This design was run with a modified .lib file in place of the original IHP SG13G2 PDK's. Gate delays, capacitances and power were changed (see the excerpt below), so these are not the results of the original IHP SG13G2. The PDK's .lef, .gds and wire RC files are unchanged.

==> src/rtl/spi_pkg.sv <==
// -----------------------------------------------------------------------------
// spi_pkg
// Shared definitions for the synchronous SPI slave: default word length,
// default synchronizer depth, SPI mode encodings and the frame FSM states.
// -----------------------------------------------------------------------------
package spi_pkg;

    localparam int SPI_WIDTH_DEFAULT       = 8;
    localparam int SPI_SYNC_STAGES_DEFAULT = 2;

    // i_mode = {CPOL, CPHA}
    localparam int MODE_CPOL_BIT = 1;
    localparam int MODE_CPHA_BIT = 0;

    typedef enum logic [1:0] {
        SPI_MODE0 = 2'b00,   // CPOL=0 CPHA=0
        SPI_MODE1 = 2'b01,   // CPOL=0 CPHA=1
        SPI_MODE2 = 2'b10,   // CPOL=1 CPHA=0
        SPI_MODE3 = 2'b11    // CPOL=1 CPHA=1
    } spi_mode_e;

    typedef enum logic {
        ST_IDLE   = 1'b0,
        ST_ACTIVE = 1'b1
    } spi_state_e;

endpackage

==> src/rtl/spi_sync.sv <==
// -----------------------------------------------------------------------------
// spi_sync
// Multi-flop synchronizer for one asynchronous input bit.
//   i_clk   system clock
//   i_rst   synchronous active-high reset, loads RST_VAL into every stage
//   i_d     asynchronous input
//   o_q     synchronized output (last stage)
// -----------------------------------------------------------------------------
module spi_sync
    import spi_pkg::*;
#(
    parameter int   STAGES  = SPI_SYNC_STAGES_DEFAULT,
    parameter logic RST_VAL = 1'b0
) (
    input  logic i_clk,
    input  logic i_rst,
    input  logic i_d,
    output logic o_q
);

    logic [STAGES-1:0] sync_q;

    always_ff @(posedge i_clk) begin
        if (i_rst) begin
            sync_q <= {STAGES{RST_VAL}};
        end else begin
            sync_q[0] <= i_d;
            for (int i = 1; i < STAGES; i++) begin
                sync_q[i] <= sync_q[i-1];
            end
        end
    end

    assign o_q = sync_q[STAGES-1];

endmodule

==> src/rtl/spi_slave_sync.sv <==
// -----------------------------------------------------------------------------
// spi_slave_sync
// SPI slave fully clocked by the system clock. sclk, cs_n and mosi are
// oversampled through synchronizers; edges are found by comparing against a
// history flop. Supports all four SPI modes, MSB first, single-word transmit
// buffer with underrun flag.
//   i_clk, i_rst            system clock, synchronous active-high reset
//   i_mode                  {CPOL,CPHA}, latched at frame start
//   i_sclk, i_cs_n, i_mosi  asynchronous SPI bus inputs
//   o_miso, o_miso_oe       serial data out and its enable
//   i_tx_data/valid, o_tx_ready   transmit buffer write handshake
//   o_rx_data, o_rx_valid   received word and its one-cycle strobe
//   o_busy                  frame active
//   o_underrun              word started with empty transmit buffer
//
// state     | meaning
// ----------+-----------------------------------------------------------
// ST_IDLE   | not selected; miso disabled, waiting for cs_n falling edge
// ST_ACTIVE | selected; sampling/shifting on sclk edges, miso enabled
// -----------------------------------------------------------------------------
module spi_slave_sync
    import spi_pkg::*;
#(
    parameter int WIDTH       = SPI_WIDTH_DEFAULT,
    parameter int SYNC_STAGES = SPI_SYNC_STAGES_DEFAULT
) (
    input  logic             i_clk,
    input  logic             i_rst,
    input  logic [1:0]       i_mode,
    input  logic             i_sclk,
    input  logic             i_cs_n,
    input  logic             i_mosi,
    output logic             o_miso,
    output logic             o_miso_oe,
    input  logic [WIDTH-1:0] i_tx_data,
    input  logic             i_tx_valid,
    output logic             o_tx_ready,
    output logic [WIDTH-1:0] o_rx_data,
    output logic             o_rx_valid,
    output logic             o_busy,
    output logic             o_underrun
);

    localparam int CNT_W    = (WIDTH > 1) ? $clog2(WIDTH) : 1;
    localparam int SETTLE_W = $clog2(SYNC_STAGES + 1);

    // ---------------------------------------------------------------- inputs
    logic cs_s, sclk_s, mosi_s;

    spi_sync #(.STAGES(SYNC_STAGES), .RST_VAL(1'b1)) u_sync_cs (
        .i_clk(i_clk), .i_rst(i_rst), .i_d(i_cs_n), .o_q(cs_s)
    );
    spi_sync #(.STAGES(SYNC_STAGES), .RST_VAL(1'b0)) u_sync_sclk (
        .i_clk(i_clk), .i_rst(i_rst), .i_d(i_sclk), .o_q(sclk_s)
    );
    spi_sync #(.STAGES(SYNC_STAGES), .RST_VAL(1'b0)) u_sync_mosi (
        .i_clk(i_clk), .i_rst(i_rst), .i_d(i_mosi), .o_q(mosi_s)
    );

    logic                cs_prev_q, sclk_prev_q;
    logic [SETTLE_W-1:0] settle_q;
    logic                armed_q;

    // The cs_n synchronizer resets to 1, so a cs_n held low through reset
    // would look like a falling edge once the chain refills. Falling edges
    // are only honoured after cs_n has been seen high with a chain that
    // holds real samples again.
    always_ff @(posedge i_clk) begin
        if (i_rst) begin
            cs_prev_q   <= 1'b1;
            sclk_prev_q <= 1'b0;
            settle_q    <= SETTLE_W'(SYNC_STAGES);
            armed_q     <= 1'b0;
        end else begin
            cs_prev_q   <= cs_s;
            sclk_prev_q <= sclk_s;
            if (settle_q != '0) begin
                settle_q <= settle_q - 1'b1;
            end else if (cs_s) begin
                armed_q <= 1'b1;
            end
        end
    end

    logic cs_fall, cs_rise, sclk_rise, sclk_fall;
    assign cs_fall   = armed_q & cs_prev_q & ~cs_s;
    assign cs_rise   = ~cs_prev_q & cs_s;
    assign sclk_rise = ~sclk_prev_q & sclk_s;
    assign sclk_fall = sclk_prev_q & ~sclk_s;

    // ------------------------------------------------------------------- FSM
    spi_state_e state_q, state_d;
    logic       frame_start, frame_end;

    always_ff @(posedge i_clk) begin
        if (i_rst) state_q <= ST_IDLE;
        else       state_q <= state_d;
    end

    always_comb begin
        state_d     = state_q;
        frame_start = 1'b0;
        frame_end   = 1'b0;
        case (state_q)
            ST_IDLE: begin
                if (cs_fall) begin
                    state_d     = ST_ACTIVE;
                    frame_start = 1'b1;
                end
            end
            ST_ACTIVE: begin
                if (cs_rise) begin
                    state_d   = ST_IDLE;
                    frame_end = 1'b1;
                end
            end
            default: state_d = ST_IDLE;
        endcase
    end

    // -------------------------------------------------------------- datapath
    spi_mode_e         mode_q, mode_d;
    logic [CNT_W-1:0]  bit_cnt_q, bit_cnt_d;
    logic [WIDTH-2:0]  rx_shift_q, rx_shift_d;
    logic [WIDTH-1:0]  rx_data_q, rx_data_d;
    logic              rx_valid_q, rx_valid_d;
    logic              underrun_q, underrun_d;
    logic [WIDTH-1:0]  tx_shift_q, tx_shift_d;
    logic              miso_q, miso_d;
    logic              skip_q, skip_d;
    logic              start_pend_q, start_pend_d;
    logic [WIDTH-1:0]  buf_q, buf_d;
    logic              buf_full_q, buf_full_d;

    logic              active_run, lead_edge, trail_edge;
    logic              sample_edge, shift_edge, last_sample, word_start;
    logic [WIDTH-1:0]  rx_next, load_word;

    assign mode_d = frame_start ? spi_mode_e'(i_mode) : mode_q;

    // Edges in the cs_n rising cycle belong to no word.
    assign active_run  = (state_q == ST_ACTIVE) && !cs_rise;
    assign lead_edge   = mode_q[MODE_CPOL_BIT] ? sclk_fall : sclk_rise;
    assign trail_edge  = mode_q[MODE_CPOL_BIT] ? sclk_rise : sclk_fall;
    assign sample_edge = active_run & (mode_q[MODE_CPHA_BIT] ? trail_edge : lead_edge);
    assign shift_edge  = active_run & (mode_q[MODE_CPHA_BIT] ? lead_edge : trail_edge);
    assign last_sample = sample_edge && (bit_cnt_q == CNT_W'(WIDTH - 1));
    assign word_start  = frame_start | (start_pend_q & active_run);
    assign rx_next     = {rx_shift_q, mosi_s};

    always_comb begin
        bit_cnt_d    = bit_cnt_q;
        rx_shift_d   = rx_shift_q;
        rx_data_d    = rx_data_q;
        rx_valid_d   = 1'b0;
        underrun_d   = 1'b0;
        tx_shift_d   = tx_shift_q;
        miso_d       = miso_q;
        skip_d       = skip_q;
        start_pend_d = 1'b0;
        buf_d        = buf_q;
        buf_full_d   = buf_full_q;
        load_word    = '0;

        // Frame entry and abort both drop any partial word.
        if (frame_start || frame_end) begin
            bit_cnt_d  = '0;
            rx_shift_d = '0;
            skip_d     = 1'b0;
        end

        if (sample_edge) begin
            rx_shift_d = rx_next[WIDTH-2:0];
            if (last_sample) begin
                bit_cnt_d    = '0;
                rx_data_d    = rx_next;
                rx_valid_d   = 1'b1;
                start_pend_d = 1'b1;
                // CPHA=0 already presents the next MSB at load time, so the
                // shift edge closing this word must not advance it.
                skip_d       = ~mode_q[MODE_CPHA_BIT];
            end else begin
                bit_cnt_d = bit_cnt_q + 1'b1;
            end
        end

        // "Presenting" moves the next unsent bit from tx_shift onto miso.
        if (shift_edge) begin
            if (skip_q) begin
                skip_d = 1'b0;
            end else begin
                miso_d     = tx_shift_q[WIDTH-1];
                tx_shift_d = tx_shift_q << 1;
            end
        end

        if (word_start) begin
            load_word  = buf_full_q ? buf_q : '0;
            underrun_d = ~buf_full_q;
            buf_full_d = 1'b0;
            if (mode_d[MODE_CPHA_BIT]) begin
                tx_shift_d = load_word;
                if (frame_start) miso_d = 1'b0;
            end else begin
                miso_d     = load_word[WIDTH-1];
                tx_shift_d = load_word << 1;
            end
        end

        // Evaluated after the load so a same-cycle write refills the buffer.
        if (i_tx_valid && !buf_full_q) begin
            buf_d      = i_tx_data;
            buf_full_d = 1'b1;
        end
    end

    always_ff @(posedge i_clk) begin
        if (i_rst) begin
            mode_q       <= SPI_MODE0;
            bit_cnt_q    <= '0;
            rx_shift_q   <= '0;
            rx_data_q    <= '0;
            rx_valid_q   <= 1'b0;
            underrun_q   <= 1'b0;
            tx_shift_q   <= '0;
            miso_q       <= 1'b0;
            skip_q       <= 1'b0;
            start_pend_q <= 1'b0;
            buf_q        <= '0;
            buf_full_q   <= 1'b0;
        end else begin
            mode_q       <= mode_d;
            bit_cnt_q    <= bit_cnt_d;
            rx_shift_q   <= rx_shift_d;
            rx_data_q    <= rx_data_d;
            rx_valid_q   <= rx_valid_d;
            underrun_q   <= underrun_d;
            tx_shift_q   <= tx_shift_d;
            miso_q       <= miso_d;
            skip_q       <= skip_d;
            start_pend_q <= start_pend_d;
            buf_q        <= buf_d;
            buf_full_q   <= buf_full_d;
        end
    end

    assign o_busy     = (state_q == ST_ACTIVE);
    assign o_miso_oe  = (state_q == ST_ACTIVE);
    assign o_miso     = o_miso_oe & miso_q;
    assign o_tx_ready = ~buf_full_q;
    assign o_rx_data  = rx_data_q;
    assign o_rx_valid = rx_valid_q;
    assign o_underrun = underrun_q;

endmodule

==> config.mk <==
export PLATFORM = ihp-sg13g2
export DESIGN_NAME = spi_slave_sync
export DESIGN_NICKNAME = d
export VERILOG_FILES = /design/src/rtl/spi_pkg.sv /design/src/rtl/spi_sync.sv /design/src/rtl/spi_slave_sync.sv
export SDC_FILE = /design/constraint.sdc
export NUM_CORES = 1
export LEC_CHECK = 0
export BUFFER_PORTS_ARGS = -buffer_cell sg13g2_buf_2
export CORE_MARGIN = 20
export CORE_UTILIZATION = 63
export CTS_BUF_LIST = sg13g2_buf_2 sg13g2_buf_4 sg13g2_buf_8
export CTS_CLUSTER_SIZE = 4
export DETAILED_ROUTE_END_ITERATION = 7
export LIB_FILES = /design/modified/sg13g2_stdcell_typ_1p20V_25C.lib
export PLACE_DENSITY = 0.88
export SLEW_MARGIN = 20
export SYNTH_ARGS = -nofsm -noshare
export SYNTH_HDL_FRONTEND = slang
export SYNTH_HIERARCHICAL = 1
export SYNTH_SLANG_ARGS = --single-unit
==> constraint.sdc <==
create_clock -name i_clk -period 1.57 [get_ports i_clk]
set_input_delay 0.2355 -clock i_clk [delete_from_list [all_inputs] [get_ports i_clk]]
set_output_delay 0.2355 -clock i_clk [all_outputs]
set_load 0.05 [all_outputs]
==> ihp-sg13g2_excerpts/config.mk <==
# Excerpt of ihp-sg13g2/config.mk
# A value set with ?= is a default, which the design's own settings replace.
export DONT_USE_CELLS += \
sg13g2_lgcp_1 \
sg13g2_sighold \
sg13g2_slgcp_1 \
sg13g2_dfrbp_2
export IO_PLACER_V ?= Metal2
export IO_PLACER_H ?= Metal3
export CORE_MARGIN ?= 17.5
export PLACE_DENSITY ?= 0.65
export MIN_ROUTING_LAYER    ?= Metal2
export MAX_ROUTING_LAYER    ?= Metal5
==> ihp-sg13g2_excerpts/tech.lef <==
# Excerpt of ihp-sg13g2/lef/sg13g2_tech.lef
LAYER Metal1
  TYPE ROUTING ;
  DIRECTION HORIZONTAL ;
  PITCH 0.42 ;
  WIDTH 0.16 ;
END Metal1
LAYER Metal2
  TYPE ROUTING ;
  DIRECTION VERTICAL ;
  PITCH 0.48 ;
  WIDTH 0.20 ;
END Metal2
LAYER Metal3
  TYPE ROUTING ;
  DIRECTION HORIZONTAL ;
  PITCH 0.42 ;
  WIDTH 0.20 ;
END Metal3
LAYER Metal4
  TYPE ROUTING ;
  DIRECTION VERTICAL ;
  PITCH 0.48 ;
  WIDTH 0.20 ;
END Metal4
LAYER Metal5
  TYPE ROUTING ;
  DIRECTION HORIZONTAL ;
  PITCH 0.42 ;
  WIDTH 0.20 ;
END Metal5
# Excerpt of ihp-sg13g2/lef/sg13g2_stdcell.lef
SITE CoreSite
  CLASS CORE ;
  SIZE 0.48 BY 3.78 ;
END CoreSite
==> ihp-sg13g2_excerpts/setRC.tcl <==
# Excerpt of ihp-sg13g2/setRC.tcl
# kohm/um and pF/um, for estimates until the routed wires are extracted.
set_layer_rc -layer Metal2 -resistance 2.53519E-03 -capacitance 1.69121E-04
set_layer_rc -layer Metal3 -resistance 1.54329E-03 -capacitance 1.82832E-04
set_layer_rc -layer Metal4 -resistance 6.31424E-04 -capacitance 1.66454E-04
set_layer_rc -layer Metal5 -resistance 6.84051E-04 -capacitance 8.57431E-05
set_wire_rc -signal -resistance 2.07259E-03 -capacitance 1.73072E-04
set_wire_rc -clock -resistance 2.48603E-03 -capacitance 1.44812E-04
==> ihp-sg13g2_excerpts/modified/cells.lib <==
/* modified .lib: these are not the original PDK's values */
/* Excerpt of the modified library that the flow read. It holds, for a selection of cell families,
   the type with the most instances after synthesis (run 1). Some cells of the worst setup path
   after synthesis (run 1) are included. Some of that path's arcs have their delay table, with only
   the index points near the path's slews and loads. Where several tables fit an arc's edges, the
   slowest sets its delay; tables that set no delay on this path are left out. The other tables are
   samples, cut to their first index points. Everything else is left out. */
/* /design/modified/sg13g2_stdcell_typ_1p20V_25C.lib (modified) */
library (sg13g2_stdcell_typ_1p20V_25C) {
  delay_model : table_lookup;
  capacitive_load_unit (1,pf);
  leakage_power_unit : "1pW";
  time_unit : "1ns";
  voltage_unit : "1V";
  input_threshold_pct_fall : 50;
  input_threshold_pct_rise : 50;
  nom_voltage : 1.2;
  output_threshold_pct_fall : 50;
  output_threshold_pct_rise : 50;
  slew_lower_threshold_pct_fall : 20;
  slew_lower_threshold_pct_rise : 20;
  slew_upper_threshold_pct_fall : 80;
  slew_upper_threshold_pct_rise : 80;
  power_lut_template (POWER_7x7ds1) {
    variable_1 : input_transition_time;
    variable_2 : total_output_net_capacitance;
  }
  lu_table_template (TIMING_DELAY_7x7ds1) {
    variable_1 : input_net_transition;
    variable_2 : total_output_net_capacitance;
  }
  power_lut_template (passive_POWER_7x1ds1) {
    variable_1 : input_transition_time;
  }
  cell (sg13g2_a21oi_1) {
    area : 9.072;
    cell_leakage_power : 119.056;
    pin (Y) {
      direction : "output";
      function : "!((A1*A2)+B1)";
      timing () {
        related_pin : "A1";
        timing_sense : negative_unate;
        timing_type : combinational;
        cell_rise (TIMING_DELAY_7x7ds1) {
          index_1 ("0.0186, 0.0966");
          index_2 ("0.001, 0.0234");
          values ( \
            "0.0361209, 0.137601", \
            "0.0559388, 0.162595" \
          );
        }
      }
      internal_power () {
        related_pin : "B1";
        rise_power (POWER_7x7ds1) {
          index_1 ("0.0186, 0.0966");
          index_2 ("0.001, 0.0234");
          values ( \
            "0.00238116, 0.00285625", \
            "0.00231805, 0.00259201" \
          );
        }
      }
    }
    pin (A1) {
      direction : "input";
      capacitance : 0.00241114;
      rise_capacitance : 0.00238874;
      fall_capacitance : 0.00243354;
    }
    pin (A2) {
      direction : "input";
      capacitance : 0.00243959;
      rise_capacitance : 0.00247666;
      fall_capacitance : 0.00240253;
    }
    pin (B1) {
      direction : "input";
      capacitance : 0.00230263;
      rise_capacitance : 0.00235904;
      fall_capacitance : 0.00224623;
    }
  }
  cell (sg13g2_and2_1) {
    area : 9.072;
    cell_leakage_power : 187.15;
    pin (X) {
      direction : "output";
      function : "(A*B)";
      timing () {
        related_pin : "A";
        timing_sense : positive_unate;
        timing_type : combinational;
        cell_rise (TIMING_DELAY_7x7ds1) {
          index_1 ("0.0186, 0.0966, 0.174");
          index_2 ("0.001, 0.0234, 0.039");
          values ( \
            "0.051712, 0.105364, 0.139452", \
            "0.07682, 0.131231, 0.16526", \
            "0.0932966, 0.148352, 0.182557" \
          );
        }
      }
    }
    pin (A) {
      direction : "input";
      capacitance : 0.00261884;
      rise_capacitance : 0.0026207;
      fall_capacitance : 0.00261696;
    }
    pin (B) {
      direction : "input";
      capacitance : 0.0026122;
      rise_capacitance : 0.00266718;
      fall_capacitance : 0.00255722;
    }
  }
  cell (sg13g2_buf_1) {
    area : 7.2576;
    cell_leakage_power : 93.7694;
    pin (X) {
      direction : "output";
      function : "A";
      timing () {
        related_pin : "A";
        timing_sense : positive_unate;
        timing_type : combinational;
        cell_fall (TIMING_DELAY_7x7ds1) {
          index_1 ("0.0186, 0.0966");
          index_2 ("0.0234, 0.039");
          values ( \
            "0.072287, 0.0956586", \
            "0.0952311, 0.118647" \
          );
        }
      }
    }
    pin (A) {
      direction : "input";
      capacitance : 0.00226339;
      rise_capacitance : 0.00229273;
      fall_capacitance : 0.00223405;
    }
  }
  cell (sg13g2_dfrbpq_1) {
    area : 48.9888;
    cell_leakage_power : 459.464;
    pin (Q) {
      direction : "output";
      function : "IQ";
      timing () {
        related_pin : "CLK";
        timing_sense : non_unate;
        timing_type : rising_edge;
        cell_rise (TIMING_DELAY_7x7ds1) {
          index_1 ("0.0186, 0.0966");
          index_2 ("0.0648, 0.108, 0.18");
          values ( \
            "0.319905, 0.43347, 0.622688", \
            "0.355914, 0.469554, 0.658892" \
          );
        }
      }
    }
    pin (CLK) {
      direction : "input";
      capacitance : 0.0025758;
      rise_capacitance : 0.0027615;
      fall_capacitance : 0.00235916;
      internal_power () {
        rise_power (passive_POWER_7x1ds1) {
          index_1 ("0.0186, 0.0966");
          values ( \
            "0.0198842, 0.0191889" \
          );
        }
      }
    }
    pin (D) {
      direction : "input";
      capacitance : 0.00132025;
      rise_capacitance : 0.00131086;
      fall_capacitance : 0.00132964;
    }
    pin (RESET_B) {
      direction : "input";
      capacitance : 0.00473059;
      rise_capacitance : 0.00473983;
      fall_capacitance : 0.00472289;
    }
    ff (IQ,IQN) {
      clear : "RESET_B'";
      clocked_on : "CLK";
      next_state : "D";
    }
  }
  cell (sg13g2_inv_1) {
    area : 5.4432;
    cell_leakage_power : 61.7431;
    pin (Y) {
      direction : "output";
      function : "!(A)";
      timing () {
        related_pin : "A";
        timing_sense : negative_unate;
        timing_type : combinational;
        cell_rise (TIMING_DELAY_7x7ds1) {
          index_1 ("0.0186, 0.0966");
          index_2 ("0.001, 0.0234, 0.039");
          values ( \
            "0.0121332, 0.0500892, 0.0756008", \
            "0.0235017, 0.0751536, 0.101682" \
          );
        }
      }
    }
    pin (A) {
      direction : "input";
      capacitance : 0.00263805;
      rise_capacitance : 0.00268566;
      fall_capacitance : 0.00259045;
    }
  }
  cell (sg13g2_mux2_1) {
    area : 18.144;
    cell_leakage_power : 273.436;
    pin (X) {
      direction : "output";
      function : "(!S*A0)+(S*A1)";
    }
    pin (A0) {
      direction : "input";
      capacitance : 0.00225225;
      rise_capacitance : 0.00228664;
      fall_capacitance : 0.00221784;
    }
    pin (A1) {
      direction : "input";
      capacitance : 0.00233653;
      rise_capacitance : 0.00237079;
      fall_capacitance : 0.00230228;
    }
    pin (S) {
      direction : "input";
      capacitance : 0.00409075;
      rise_capacitance : 0.00412824;
      fall_capacitance : 0.00405326;
    }
  }
  cell (sg13g2_mux2_2) {
    area : 19.9584;
    pin (X) {
      direction : "output";
      function : "(!S*A0)+(S*A1)";
      timing () {
        related_pin : "S";
        timing_sense : negative_unate;
        timing_type : combinational;
        when : "(A0 * !A1)";
        cell_fall (TIMING_DELAY_7x7ds1) {
          index_1 ("0.0186, 0.0966, 0.174, 0.3294");
          index_2 ("0.001, 0.0468");
          values ( \
            "0.153562, 0.229012", \
            "0.185584, 0.261276", \
            "0.206039, 0.281545", \
            "0.235455, 0.310919" \
          );
        }
      }
    }
    pin (A0) {
      direction : "input";
      capacitance : 0.00224538;
      rise_capacitance : 0.00227736;
      fall_capacitance : 0.00221341;
    }
    pin (A1) {
      direction : "input";
      capacitance : 0.00232897;
      rise_capacitance : 0.00236105;
      fall_capacitance : 0.00229688;
    }
    pin (S) {
      direction : "input";
      capacitance : 0.00408417;
      rise_capacitance : 0.00412177;
      fall_capacitance : 0.00404656;
    }
  }
  cell (sg13g2_nand2_1) {
    area : 7.2576;
    cell_leakage_power : 126.743;
    pin (Y) {
      direction : "output";
      function : "!(A*B)";
      internal_power () {
        related_pin : "B";
        rise_power (POWER_7x7ds1) {
          index_1 ("0.0186, 0.0966");
          index_2 ("0.001, 0.0234");
          values ( \
            "0.0036253, 0.0038995", \
            "0.00334178, 0.00364651" \
          );
        }
      }
    }
    pin (A) {
      direction : "input";
      capacitance : 0.00236646;
      rise_capacitance : 0.00240066;
      fall_capacitance : 0.00233226;
    }
    pin (B) {
      direction : "input";
      capacitance : 0.00244206;
      rise_capacitance : 0.00253874;
      fall_capacitance : 0.00234536;
    }
  }
  cell (sg13g2_nand4_1) {
    area : 10.8864;
    pin (Y) {
      direction : "output";
      function : "!(A*B*C*D)";
      timing () {
        related_pin : "B";
        timing_sense : negative_unate;
        timing_type : combinational;
        cell_fall (TIMING_DELAY_7x7ds1) {
          index_1 ("0.0966, 0.174, 0.3294");
          index_2 ("0.001, 0.0234, 0.039");
          values ( \
            "0.0776836, 0.22498, 0.323327", \
            "0.0924288, 0.249276, 0.348346", \
            "0.113734, 0.293462, 0.396668" \
          );
        }
      }
    }
    pin (A) {
      direction : "input";
      capacitance : 0.00235424;
      rise_capacitance : 0.00238003;
      fall_capacitance : 0.00232846;
    }
    pin (B) {
      direction : "input";
      capacitance : 0.00246848;
      rise_capacitance : 0.00254772;
      fall_capacitance : 0.00238923;
    }
    pin (C) {
      direction : "input";
      capacitance : 0.00248384;
      rise_capacitance : 0.0025735;
      fall_capacitance : 0.00239417;
    }
    pin (D) {
      direction : "input";
      capacitance : 0.00245946;
      rise_capacitance : 0.00255944;
      fall_capacitance : 0.00235948;
    }
  }
  cell (sg13g2_nor2_1) {
    area : 7.2576;
    cell_leakage_power : 90.3866;
    pin (Y) {
      direction : "output";
      function : "!(A+B)";
    }
    pin (A) {
      direction : "input";
      capacitance : 0.0035576;
      rise_capacitance : 0.00352425;
      fall_capacitance : 0.00359094;
    }
    pin (B) {
      direction : "input";
      capacitance : 0.0034153;
      rise_capacitance : 0.00350154;
      fall_capacitance : 0.00332905;
    }
  }
  cell (sg13g2_nor2_2) {
    area : 10.8864;
    pin (Y) {
      direction : "output";
      function : "!(A+B)";
      timing () {
        related_pin : "B";
        timing_sense : negative_unate;
        timing_type : combinational;
        cell_rise (TIMING_DELAY_7x7ds1) {
          index_1 ("0.0186, 0.0966");
          index_2 ("0.0234, 0.039");
          values ( \
            "0.107263, 0.156573", \
            "0.143901, 0.194319" \
          );
        }
      }
    }
    pin (A) {
      direction : "input";
      capacitance : 0.00678988;
      rise_capacitance : 0.00673639;
      fall_capacitance : 0.00684338;
    }
    pin (B) {
      direction : "input";
      capacitance : 0.00655705;
      rise_capacitance : 0.00672881;
      fall_capacitance : 0.00638529;
    }
  }
  cell (sg13g2_nor3_1) {
    area : 9.072;
    pin (Y) {
      direction : "output";
      function : "!(A+B+C)";
      timing () {
        related_pin : "C";
        timing_sense : negative_unate;
        timing_type : combinational;
        cell_rise (TIMING_DELAY_7x7ds1) {
          index_1 ("0.0186, 0.0966, 0.174");
          index_2 ("0.001, 0.0234");
          values ( \
            "0.0593676, 0.276375", \
            "0.0863222, 0.308146", \
            "0.10411, 0.340899" \
          );
        }
      }
    }
    pin (A) {
      direction : "input";
      capacitance : 0.00352285;
      rise_capacitance : 0.00347505;
      fall_capacitance : 0.00357063;
    }
    pin (B) {
      direction : "input";
      capacitance : 0.00353604;
      rise_capacitance : 0.0035248;
      fall_capacitance : 0.0035473;
    }
    pin (C) {
      direction : "input";
      capacitance : 0.00339155;
      rise_capacitance : 0.00348213;
      fall_capacitance : 0.00330097;
    }
  }
  cell (sg13g2_o21ai_1) {
    area : 9.072;
    cell_leakage_power : 176.03;
    pin (Y) {
      direction : "output";
      function : "!((A1+A2)*B1)";
      timing () {
        related_pin : "A1";
        timing_sense : negative_unate;
        timing_type : combinational;
        cell_rise (TIMING_DELAY_7x7ds1) {
          index_1 ("0.0186, 0.0966");
          index_2 ("0.001, 0.0234, 0.039");
          values ( \
            "0.0441154, 0.147594, 0.218449", \
            "0.0629299, 0.168981, 0.240024" \
          );
        }
      }
    }
    pin (A1) {
      direction : "input";
      capacitance : 0.0032704;
      rise_capacitance : 0.00336025;
      fall_capacitance : 0.00318055;
    }
    pin (A2) {
      direction : "input";
      capacitance : 0.00324038;
      rise_capacitance : 0.00342171;
      fall_capacitance : 0.00305905;
    }
    pin (B1) {
      direction : "input";
      capacitance : 0.00311334;
      rise_capacitance : 0.00320063;
      fall_capacitance : 0.00302605;
    }
  }
  cell (sg13g2_or2_1) {
    area : 9.072;
    cell_leakage_power : 171.194;
    pin (X) {
      direction : "output";
      function : "(A+B)";
      timing () {
        related_pin : "A";
        timing_sense : positive_unate;
        timing_type : combinational;
        cell_rise (TIMING_DELAY_7x7ds1) {
          index_1 ("0.0186, 0.0966, 0.174");
          index_2 ("0.001, 0.0234");
          values ( \
            "0.037202, 0.0807451", \
            "0.0617301, 0.105618", \
            "0.077548, 0.12201" \
          );
        }
      }
    }
    pin (A) {
      direction : "input";
      capacitance : 0.00241938;
      rise_capacitance : 0.00241011;
      fall_capacitance : 0.00242863;
    }
    pin (B) {
      direction : "input";
      capacitance : 0.00225118;
      rise_capacitance : 0.00230198;
      fall_capacitance : 0.00220036;
    }
  }
  cell (sg13g2_tiehi) {
    area : 7.2576;
    cell_leakage_power : 49.3562;
    pin (L_HI) {
      direction : "output";
      function : "1";
    }
  }
  cell (sg13g2_xor2_1) {
    area : 14.5152;
    cell_leakage_power : 142.309;
    pin (X) {
      direction : "output";
      function : "(A^B)";
      timing () {
        related_pin : "A";
        timing_sense : non_unate;
        timing_type : combinational;
        cell_rise (TIMING_DELAY_7x7ds1) {
          index_1 ("0.0186, 0.0966, 0.174");
          index_2 ("0.001, 0.0234, 0.039");
          values ( \
            "0.0440446, 0.143, 0.210775", \
            "0.0655047, 0.167825, 0.23582", \
            "0.0786375, 0.188723, 0.257287" \
          );
        }
      }
    }
    pin (A) {
      direction : "input";
      capacitance : 0.00689432;
      rise_capacitance : 0.00697638;
      fall_capacitance : 0.00681226;
    }
    pin (B) {
      direction : "input";
      capacitance : 0.00616273;
      rise_capacitance : 0.00626012;
      fall_capacitance : 0.00606534;
    }
  }
}
# results with the modified .lib
======== Word-level counts from Yosys, hierarchy flattened ========
Cells that the tools add are included.
word-level totals
  input bits .............................. 16
  memories kept ........................... 0
  latch bits .............................. 0
  memory bits (writable) .................. 0
  register bits after elaboration ......... 53
  output and inout bits ................... 14
  word-level logic and storage cells ...... 93
  ROM bits ................................ 0
cells by class
  bitwise operators ....................... 20
  add/subtract/negate cells ............... 2
  shifts and indexed selects .............. 0
  divide/modulo/power cells ............... 0
  equal/unequal tests ..................... 2
  reductions and logical operators ........ 15
  multiplexer cells ....................... 34
  $mul .................................... 0
  order comparisons ....................... 0
operator list
  operator                                               number
  two-way mux 8 bit                                      5
  two-way mux 1 bit                                      23
  two-way mux 7 bit                                      2
  NOT 1 bit                                              10
  bitwise AND 1 bit                                      9
  two-way mux 3 bit                                      3
  nonzero test 2 bit                                     4
  AND reduction 2 bit                                    3
  OR reduction 2 bit                                     2
  adder 3 x 1 -> 3 bit, second input constant            1
  equality test 3 bit, second input constant             1
  logical AND 1 bit                                      3
  zero test 1 bit                                        2
  inequality test 2 x 1 -> 1 bit, second input constant  1
  one-hot mux 1 bit (2 select lines)                     1
  subtractor 2 x 1 -> 2 bit, second input constant       1
  logical OR 1 bit                                       1
  bitwise OR 1 bit                                       1

======== Depth between registers and ports, before layout ========
Gate-level depths: netlist (run 1).
  word-level depth ........................ 10
  mapped depth ............................ 6
  gate-level depth less buffers ........... 5

======== Modules after synthesis ========
Netlist (run 1), hierarchy kept.
modules (own cells, without submodules)
  module                      area each (um2)  cells each  seq. area each (um2)  times used
  spi_slave_sync              4154.9           248         2302.5                1
  spi_sync (u_sync_mosi ...)  130.6            5           98.0                  2
  spi_sync (u_sync_cs)        123.4            5           98.0                  1

======== Least setup slack after synthesis (run 1) ========
Ideal clock, no wire load.
  path type ............................... register to register
  from .................................... register state_q (netlist: o_busy)
  to ...................................... register skip_q
  arrival ................................. 960 ps
  library setup time ...................... 124 ps
  path slack .............................. 486 ps
  period minus slack after synthesis ...... 1084 ps
  cell stages (with the launch flop) ...... 6
  buffers on the path ..................... 1
  cells stage by stage .................... dfrbpq_1 nand4_1 buf_1 nor2_2 mux2_2 nor3_1
on the way
  cells in the longest elaborated chain, start to end .. 7
ends and longest elaborated chain
  element                                                        RTL line                                      text
  start, declared                                                spi_slave_sync.sv:92                          spi_state_e state_q, state_d;
  start signal, assigned                                         spi_slave_sync.sv:97                          else state_q <= state_d;
  two-way mux 1 bit / logical AND 1 bit (equally long branches)  spi_slave_sync.sv:104, spi_slave_sync.sv:142
  logical OR 1 bit / bitwise AND 1 bit (equally long branches)   spi_slave_sync.sv:166, spi_slave_sync.sv:145
  two-way mux 1 bit / logical AND 1 bit (equally long branches)  spi_slave_sync.sv:166, spi_slave_sync.sv:147
  two-way mux 1 bit                                              spi_slave_sync.sv:174                         if (last_sample) begin
  two-way mux 1 bit                                              spi_slave_sync.sv:172                         if (sample_edge) begin
  two-way mux 1 bit                                              spi_slave_sync.sv:189                         if (skip_q) begin
  two-way mux 1 bit (*)                                          spi_slave_sync.sv:188                         if (shift_edge) begin
  end signal, assigned                                           spi_slave_sync.sv:240                         skip_q <= skip_d;
  end, declared                                                  spi_slave_sync.sv:130                         logic skip_q, skip_d;
Every way passes the cells marked *; elsewhere a longest branch is shown, timed or not.
A chain may end at the register's enable or synchronous reset.

======== Worst setup path after layout (run 1) ========
  from .................................... register mode_q[0]
  to ...................................... register miso_q
on the way
  cells in the longest elaborated chain, start to end .. 6
ends and longest elaborated chain
  element                 RTL line               text
  start, declared         spi_slave_sync.sv:122  spi_mode_e mode_q, mode_d;
  start signal, assigned  spi_slave_sync.sv:232  mode_q <= mode_d;
  two-way mux 1 bit       spi_slave_sync.sv:146  assign shift_edge = active_run & (mode_q[MODE_CPHA_BIT] ? lead_edge : trail_edge);
  bitwise AND 1 bit       spi_slave_sync.sv:146
  two-way mux 1 bit       spi_slave_sync.sv:188
  two-way mux 1 bit       spi_slave_sync.sv:203  if (frame_start) miso_d = 1'b0;
  two-way mux 1 bit       spi_slave_sync.sv:201  if (mode_d[MODE_CPHA_BIT]) begin
  two-way mux 1 bit (*)   spi_slave_sync.sv:197  if (word_start) begin
  end signal, assigned    spi_slave_sync.sv:239  miso_q <= miso_d;
  end, declared           spi_slave_sync.sv:129  logic miso_q, miso_d;
Marks and branches as above.

======== Use of the excerpt's cells after synthesis (run 1) ========
cells by type
  cell                           number  total area (um2)
  nand2_1                        56      406.4
  dfrbpq_1                       53      2596.4
  a21oi_1                        39      353.8
  buf_1                          12      87.1
  o21ai_1                        11      99.8
  nor2_1                         10      72.6
  mux2_1                         8       145.2
  and2_1                         6       54.4
  or2_1                          5       45.4
  nor3_1                         4       36.3
  tiehi                          4       29.0
  inv_1                          4       21.8
  mux2_2                         3       59.9
  xor2_1                         1       14.5
  nand4_1                        1       10.9
  nor2_2                         1       10.9
  types not in the excerpt (14)  45      495.3
  total                          263     4539.6

======== Worst setup path after synthesis (run 1), arc by arc ========
Ideal clock, no wire load.
launch
  path type ............................... register to register
  clock arrival at the launching flip-flop .. 0.0000 ns
arc by arc
  cell      arc       edges         input transition (ns)  fanout  load (pF)  arc delay (ns)  output arrival (ns)
  dfrbpq_1  CLK -> Q  rise -> rise  0.0000                 9       0.0728     0.3323          0.3323
  nand4_1   B -> Y    rise -> fall  0.2860                 1       0.0022     0.1173          0.4496
  buf_1     A -> X    fall -> fall  0.0784                 10      0.0342     0.1060          0.5557
  nor2_2    B -> Y    fall -> rise  0.0752                 9       0.0244     0.1372          0.6928
  mux2_2    S -> X    rise -> fall  0.1319                 1       0.0033     0.1987          0.8915
  nor3_1    C -> Y    fall -> rise  0.0360                 1       0.0013     0.0684          0.9600
at the end point
  arrival ................................. 0.9600 ns
  required time ........................... 1.4464 ns
  path slack .............................. 0.4864 ns

# results with the modified .lib
==> results of run 1 <==
-- per-stage QoR --
step,hold slack [ns],instances,instance area (µm²)
detailed placement,0.234,346,5190
floorplan,0.233,312,4900
CTS,0.208,358,5340
finish,0.214,358,5340
global placement,0.234,346,5190
global route,0.201,358,5340
-- synthesized netlist by cell type, types with 2 or more instances --
cell             instances  area, µm²
sg13g2_mux2_2            3       59.9
sg13g2_buf_1            12       87.1
sg13g2_inv_1             4       21.8
sg13g2_tiehi             4       29.0
sg13g2_a221oi_1          7        102
sg13g2_or2_1             5       45.4
sg13g2_a21oi_1          39        354
sg13g2_o21ai_1          11       99.8
sg13g2_nor4_1            3       32.7
sg13g2_dfrbpq_1         53       2600
sg13g2_mux2_1            8        145
sg13g2_nor3_1            4       36.3
sg13g2_nor2b_2           4       50.8
sg13g2_and2_1            6       54.4
sg13g2_nand2_1          56        406
sg13g2_buf_2             2       18.1
sg13g2_nor2b_1           5       45.4
sg13g2_nand3_1          11       99.8
sg13g2_nand2b_1          5       45.4
sg13g2_nor2_1           10       72.6
sg13g2_a21o_1            2       25.4
-- power breakdown --
part	total, mW	switching, mW	internal (mW)
Combinational	0.125	0.0691	0.0556
Sequential	3.36	0.0129	3.35
Clock	0.518	0.260	0.258
-- critical path: stages (launching register included) --
cell and delay (ns):
sg13g2_dfrbpq_1 0.22, sg13g2_xor2_1 0.13, sg13g2_mux2_2 0.21, sg13g2_nor3_2 0.25
sg13g2_nor4_1 0.13, sg13g2_nor4_1 0.19
-- area by class of cell --
class | instances | area, µm² | area share, %
Timing Repair Buffer | 48 | 401 | 7.51
Multi-Input combinational cell | 188 | 1790 | 33.5
Tie cell | 53 | 385 | 7.21
Inverter | 4 | 21.8 | 0.408
Clock inverter | 3 | 16.3 | 0.306
Sequential cell | 53 | 2600 | 48.6
Clock buffer | 9 | 131 | 2.45
-- worst max path at each step --
stage,startpoint,end,slack [ns]
global route,mode_q[0],miso_q,0.19
finish,mode_q[0],miso_q,0.30
CTS,mode_q[0],miso_q,0.31
global placement,mode_q[0],miso_q,0.45
detailed placement,mode_q[0],miso_q,0.32
floorplan,o_busy,skip_q,0.49
-- kinds of logic after synthesis --
family	synth area share (%)
AOI/OAI and AO/OA	13.0
xor gates and xnor gates	0.320
buffers and inverters	2.80
DFF	57.2
muxes	4.52
other	0.639
and+or+nand+nor	21.5
-- sequential cells by signal (all words and copies together) (netlist names), 2 cells and up --
signal / count
u_sync_sclk/sync_q: 2
bit_cnt_q: 3
o_rx_data: 8
rx_shift_q: 7
tx_shift_q: 8
mode_q: 2
buf_q: 8
settle_q: 2
u_sync_mosi/sync_q: 2
u_sync_cs/sync_q: 2
-- layer usage --
metal | GRT usage [%] | up-vias | wire length (µm)
Metal4 | 0.331 | 0 | 406
Metal1 | - | 1073 | -
Metal5 | 0 | - | 0
Metal3 | 9.10 | 57 | 2870
Metal2 | 19.1 | 888 | 4160
==> impl_metrics.toml, run 1 <==
[status]
result_of_the_run = "completed"

[setup_path]
crit_required_ns = 1.57
timing.rr.end = "miso_q"
endpoint_kind = "flop"
critPathLaunchType = "flop"
timing.critical_path.fanout_max = 8
worst_r2r_start = "mode_q[0]"
r2r_cells = 5
cp_data_arrival_time_ns = 1.27
timing.setup.critical_path_class = "reg -> reg"
r2r_slack_ns = 0.30

[route]
dr_total_vias = 2018
route.antenna.remaining_nets = 0
drt_drc_violations_left = 0
detail_route.wl_per_cell_um = 20.8
first_iter_violations = 118
total_wire_length_um = 7430
drtPass1Iterations = 4
post_drt_via_cell_ratio = 5.64

[floorplanning]
row_count = 21
initial_cell_density_of_the_core_pct = 67.7
tapcell.inserted = 0
die-height_um = 125
num_io_pins = 30
fp.coreArea_um2 = 6710
design.die.area_um2 = 15600
die_width_um = 125

[yosys]
synth-warning-count = 6
synth-seq-area-share_pct = 57.2
cells_after_synthesis = 263
synth.cell_area_um2 = 4540
synth-main-ff-cell = "sg13g2_dfrbpq_1"
flop_and_latch_count_out_of_synthesis = 53
ys_types = 30
avgSynthCellArea_um2 = 17.3

[hold_path]
timing.hold.worst.class = "in -> reg"
hold_path.startpoint = "i_tx_data[2]"
min_delay_path_depth = 3
whs_endpoint = "buf_q[2]"

[clocking]
cts_repair_resize_count = 0
cts.path.max_buffers = 2
ctsHoldBuffers = 0
clk_transition_reported_paths_ns = 0.03
cts_inserted_buffers = 9
h-tree-depth = 3
post-cts-setup-buffer-count = 0
clk_latency_ns = 0.15
cts_tree = "built"
clock_sink_count = 53
clock-root-buffer = "sg13g2_buf_4"

[timing]
slew-limit-headroom_pct = 88.9
timing_worst_slew_pin_value_ns = 0.279
timing.final.hold_violations = 0
final_sum_of_negative_setup_slack_ns = 0
final_setup_violation_count = 0
worst_clk_skew_ns = 0.00416
grt_setup_unrepaired = "no"
timing.final.crit_share_pct = 81.1
timing.fmax_ghz = 0.785
finalWorstSetupSlack_ns = 0.297
finalCriticalPeriod_ns = 1.27
final-max-slew-violation-count = 0
fanout_violations = 0

[placed_design]
dpl_worst_slack_ns = 0.324
gp_congestion = 0.490
sum_of_net_half_perimeters_after_detailed_placement_um = 5770
buffer_ports.inserted = 29

[power_and_ir_drop]
power_leakage_nw = 104
total_power_mw = 4.00
power.density_cell_area_nw_per_um2 = 750
worst_ir_drop_vdd_uv = 12000

[finish]
syn_to_final_growth_pct = 17.6
nFillCells = 279
layout.cells.most_common_list = "56 x sg13g2_nand2_1, 53 x sg13g2_dfrbpq_1, 53 x sg13g2_tiehi"
nets = 373
utilization_pct = 79.6
final_common_cell = "sg13g2_nand2_1"
drive_gt1_share_pct = 14.0
count_of_antenna_diodes_in_the_layout = 0

[grt]
grt_pass1_vias = 2008
grt_overflow = 0
grt_max_degree = 9
track_usage_pct = 6.78
grt_pass1_wl_um = 12000
number_of_antenna_violations_at_the_first_check_in_global_routing = 0

[run]
maxCapViolations = 0
Note: power is estimated with default switching activity, not from simulation.
==> run 2, diff against run 1 <==
Settings changed: CORE_UTILIZATION 63 to 59, PLACE_DENSITY 0.88 to 0.83.
Clock period 1.57 ns to 1.21 ns, I/O delays scaled along.
# results with the modified .lib
==> run 2 against run 1 <==
Net effect: routed wire length shrank 2.1%; register-to-register slack got worse by 0.18 ns; clock skew barely moved; non-clock buffer count rose by 4; cell count is 1.1% higher; power up 30%; combinational power increased by 29%; hold slack got worse by 0.056 ns; critical path type unchanged; critical endpoint is now tx_shift_q[6].
==> impl_metrics.toml, run 2 (synthesis gave the netlist of run 1 again) <==
[timing]
final_sum_of_negative_setup_slack_ns = 0
finalWorstSetupSlack_ns = 0.112
slew-limit-headroom_pct = 92.8
fanout_violations = 0
timing.final.crit_share_pct = 90.8
timing.fmax_ghz = 0.911
final-max-slew-violation-count = 0
finalCriticalPeriod_ns = 1.10
timing_worst_slew_pin_value_ns = 0.179
timing.final.hold_violations = 0
grt_setup_unrepaired = "no"
final_setup_violation_count = 0
worst_clk_skew_ns = 0.00422

[clocking]
clk_transition_reported_paths_ns = 0.03
cts_tree = "built"
clk_latency_ns = 0.14
clock_sink_count = 53
cts.path.max_buffers = 2
clock-root-buffer = "sg13g2_buf_4"
post-cts-setup-buffer-count = 0
ctsHoldBuffers = 0
cts_repair_resize_count = 0
cts_inserted_buffers = 9
h-tree-depth = 3

[route]
post_drt_via_cell_ratio = 5.45
drt_drc_violations_left = 0
first_iter_violations = 108
route.antenna.remaining_nets = 0
dr_total_vias = 1974
total_wire_length_um = 7270
drtPass1Iterations = 4
detail_route.wl_per_cell_um = 20.1

[floorplanning]
tapcell.inserted = 0
initial_cell_density_of_the_core_pct = 62.5
fp.coreArea_um2 = 7260
die-height_um = 128
design.die.area_um2 = 16300
num_io_pins = 30
row_count = 22
die_width_um = 128

[grt]
grt_pass1_wl_um = 11700
number_of_antenna_violations_at_the_first_check_in_global_routing = 0
grt_overflow = 0
grt_pass1_vias = 2014
grt_max_degree = 9
track_usage_pct = 6.48

[setup_path]
timing.critical_path.slowest_stage_cell = "sg13g2_dfrbpq_1"
critPathLaunchType = "flop"
crit_family = "flip-flops"
worst-path-buf-inv = 1
timing.critical_path.fanout_max = 7
cpPeakStageDelay_ns = 0.22
crit_required_ns = 1.22
cp_cell_sequence = "xor2_1, mux2_2, nor3_2, buf_1, a21oi_1, a221oi_1"
cp_data_arrival_time_ns = 1.11
timing.setup.critical_path_class = "reg -> reg"
endpoint_kind = "flop"

[status]
result_of_the_run = "completed"

[power_and_ir_drop]
worst_ir_drop_vdd_uv = 21400
power.density_cell_area_nw_per_um2 = 968
power_leakage_nw = 127
total_power_mw = 5.20

[finish]
drive_gt1_share_pct = 13.8
utilization_pct = 73.9
final_common_cell = "sg13g2_nand2_1"
layout.cell_area.non_filler_um2 = 5370
syn_to_final_growth_pct = 18.2
nets = 377
count_of_antenna_diodes_in_the_layout = 0
layout.cells.most_common_list = "56 x sg13g2_nand2_1, 53 x sg13g2_dfrbpq_1, 53 x sg13g2_tiehi"

[placed_design]
sum_of_net_half_perimeters_after_detailed_placement_um = 5690
dpl_cell_area_um2 = 5220
gp_congestion = 0.490
buffer_ports.inserted = 29
dpl_worst_slack_ns = 0.134

[run]
maxCapViolations = 0

[hold_path]
timing.hold.worst.class = "in -> reg"
-- run 2: per-layer routing --
layer	GRT usage [%]	vias to the layer above	wire length (µm)	part of all wire, %
Metal1	-	1081	-	-
Metal2	17.9	860	4180	58
Metal3	9.17	33	2900	40
Metal4	0	0	186	2.6
Metal5	0	-	0	0
-- run 2: metrics by stage --
step	instances	hold slack, ns
floorplan	312	0.231
global placement	350	0.237
detailed placement	350	0.239
CTS	362	0.155
global route	362	0.144
finish	362	0.158
-- run 2: report_power, final --
group | switching [mW] | internal [mW] | total (mW)
registers | 0.0167 | 4.34 | 4.36
clock network | 0.343 | 0.335 | 0.678
logic | 0.0876 | 0.0735 | 0.161
-- run 2: worst reg2reg max path, stage delays in order (launching register included) --
cell and delay, ns:
sg13g2_dfrbpq_1 0.22, sg13g2_xor2_1 0.13, sg13g2_mux2_2 0.21, sg13g2_nor3_2 0.11
sg13g2_buf_1 0.11, sg13g2_a21oi_1 0.07, sg13g2_a221oi_1 0.12
-- run 2: final timing paths --
kind                                     startpoint                   to  slack [ns]  cells after the start
worst max-delay path                      mode_q[0]        tx_shift_q[6]        0.11                      6
worst max register to register            mode_q[0]        tx_shift_q[6]        0.11                      6
worst min register to register  u_sync_cs/sync_q[0]  u_sync_cs/sync_q[1]        0.25                      1
worst min-delay path                   i_tx_data[3]             buf_q[3]        0.16                      3
-- run 2: area by class of cell --
class	count	area, µm²
repair buffers	52	430
multi-input cells	188	1790
flip-flops and latches	53	2600
inverters	4	21.8
clock buffers	9	131
clock inverters	3	16.3
fillers	353	1900
tie cells	53	385
==> run 3, diff against run 2 <==
Settings changed: CAP_MARGIN from default to 20, PLACE_DENSITY 0.83 to default, PLACE_DENSITY_LB_ADDON from default to 0.25.
# results with the modified .lib
==> run 3 against run 2 <==
Net effect: clock-buffer cell count unchanged; first-iteration DRC count increased by 15%; design area shrank 0.24%; clock skew shrank 0.0014 ns; core utilization fell by 0.17 points; sequential share of layout area up 0.11 points; critical path depth is 1 lower; fmax up 0.91%; non-clock buffer count down 2; combinational power about the same; via count fell by 1.2%.
==> impl_metrics.toml, run 3 (synthesis gave the netlist of run 1 again) <==
[power_and_ir_drop]
power.density_cell_area_nw_per_um2 = 968
power_leakage_nw = 130
worst_ir_drop_vdd_uv = 6390

[setup_path]
cp_data_arrival_time_ns = 1.07
crit_required_ns = 1.20
timing.setup.critical_path_class = "reg -> reg"
cpPeakStageDelay_ns = 0.21
critical-path-top-cell-by-count = "sg13g2_nor4_1"
critPathLaunchType = "flop"
cp_cell_sequence = "xor2_1, mux2_2, nor3_2, nor4_1, nor4_1"
timing.critical_path.slowest_stage_cell = "sg13g2_dfrbpq_1"
endpoint_kind = "flop"
timing.critical_path.fanout_max = 5

[grt]
grt_max_degree = 9
grt_overflow = 0
track_usage_pct = 6.31
grt_pass1_vias = 2032
number_of_antenna_violations_at_the_first_check_in_global_routing = 0
grt_pass1_wl_um = 11600

[placed_design]
dpl_worst_slack_ns = 0.134
sum_of_net_half_perimeters_after_detailed_placement_um = 5620
dpl.cell_count = 348
buffer_ports.inserted = 29
gp_congestion = 0.500

[clocking]
clock_sink_count = 53
cts_repair_resize_count = 0
cts.path.max_buffers = 2
clk_latency_ns = 0.15
clock-root-buffer = "sg13g2_buf_4"
cts_inserted_buffers = 9
clk_transition_reported_paths_ns = 0.03
post-cts-setup-buffer-count = 0
cts_tree = "built"
ctsHoldBuffers = 0
h-tree-depth = 3

[floorplanning]
design.die.area_um2 = 16300
die_width_um = 128
fp.coreArea_um2 = 7260
tapcell.inserted = 0
row_count = 22
die-height_um = 128
initial_cell_density_of_the_core_pct = 62.5
num_io_pins = 30

[finish]
nets = 375
nFillCells = 346
drive_gt1_share_pct = 14.2
syn_to_final_growth_pct = 17.9
count_of_antenna_diodes_in_the_layout = 0
final_common_cell = "sg13g2_nand2_1"
number_of_standard_cells_in_the_layout_taps_in_and_fillers_out = 360
layout.cells.most_common_list = "56 x sg13g2_nand2_1, 53 x sg13g2_dfrbpq_1, 53 x sg13g2_tiehi"

[timing]
final_setup_violation_count = 0
fanout_violations = 0
whs_ns = 0.156
timing.final.crit_share_pct = 89.9
final-max-slew-violation-count = 0
timing.fmax_ghz = 0.919
timing_worst_slew_pin_value_ns = 0.184
finalCriticalPeriod_ns = 1.09
final_sum_of_negative_setup_slack_ns = 0
worst_clk_skew_ns = 0.00282
timing.final.hold_violations = 0
grt_setup_unrepaired = "no"
finalWorstSetupSlack_ns = 0.122
slew-limit-headroom_pct = 92.7

[hold_path]
timing.hold.worst.class = "in -> reg"

[run]
maxCapViolations = 0

[route]
dr_total_vias = 1950
detailroute.wirelength.metal4_um = 124
drtPass1Iterations = 4
metal3_wirelength_um = 2810
first_iter_violations = 124
total_wire_length_um = 7070
detail_route.wl_per_cell_um = 19.6
route.layer.metal2.wl_um = 4120
post_drt_via_cell_ratio = 5.42
route.antenna.remaining_nets = 0
drt_drc_violations_left = 0

[status]
result_of_the_run = "completed"
[run 3: cell count changes in the layout (fill, tap and decap cells not counted), sizes merged]
cell  previous run  this run
buf             61        59
[run 3: area by class of cell]
| cell class | instances | area (µm²) | share of cell area (%) |
|---|---|---|---|
| clock inverters | 3 | 16.3 | 0.305 |
| repair buffers | 50 | 417 | 7.79 |
| flip-flops and latches | 53 | 2600 | 48.5 |
| inverters | 4 | 21.8 | 0.407 |
| multi-input cells | 188 | 1790 | 33.4 |
| clock buffers | 9 | 131 | 2.44 |
| tie cells | 53 | 385 | 7.18 |
[run 3: path summary, 6_finish.rpt]
check                      start                   to  slack, ns  depth (start not counted)
max reg2reg            mode_q[0]               miso_q       0.12                          5
max                    mode_q[0]               miso_q       0.12                          5
min reg2reg  u_sync_cs/sync_q[0]  u_sync_cs/sync_q[1]       0.24                          1
min                        i_rst             buf_q[3]       0.16                          2
[run 3: critical path: cells and delay by family, from the launching register on]
family,cells,cell delay (ns)
multiplexers,1,0.20
flip-flops,1,0.21
XOR/XNOR,1,0.11
AND/OR/NAND/NOR,3,0.40
[run 3: report_power, final]
part	internal (mW)	total, mW	switching (mW)
combinational	0.0726	0.160	0.0872
clock	0.334	0.664	0.330
sequential	4.34	4.36	0.0164
total	4.75	5.18	0.434
[run 3: routing by layer]
metal / vias to the layer above / GRT usage (%) / share of wire [%]
Metal1: 1075 / - / -
Metal2: 844 / 17.1 / 58
Metal3: 27 / 9.13 / 40
Metal4: 4 / 0 / 1.8
Metal5: - / 0 / 0.23
[run 3: per-stage QoR]
step | power, mW | util (%) | area (µm²)
after global placement | 4.55 | 71.7 | 5210
after global routing | 5.28 | 73.7 | 5350
after floorplan | 4.50 | - | 4900
final | 5.18 | 73.7 | 5350
after detailed placement | 4.55 | 71.7 | 5210
after CTS | 5.21 | 73.7 | 5350
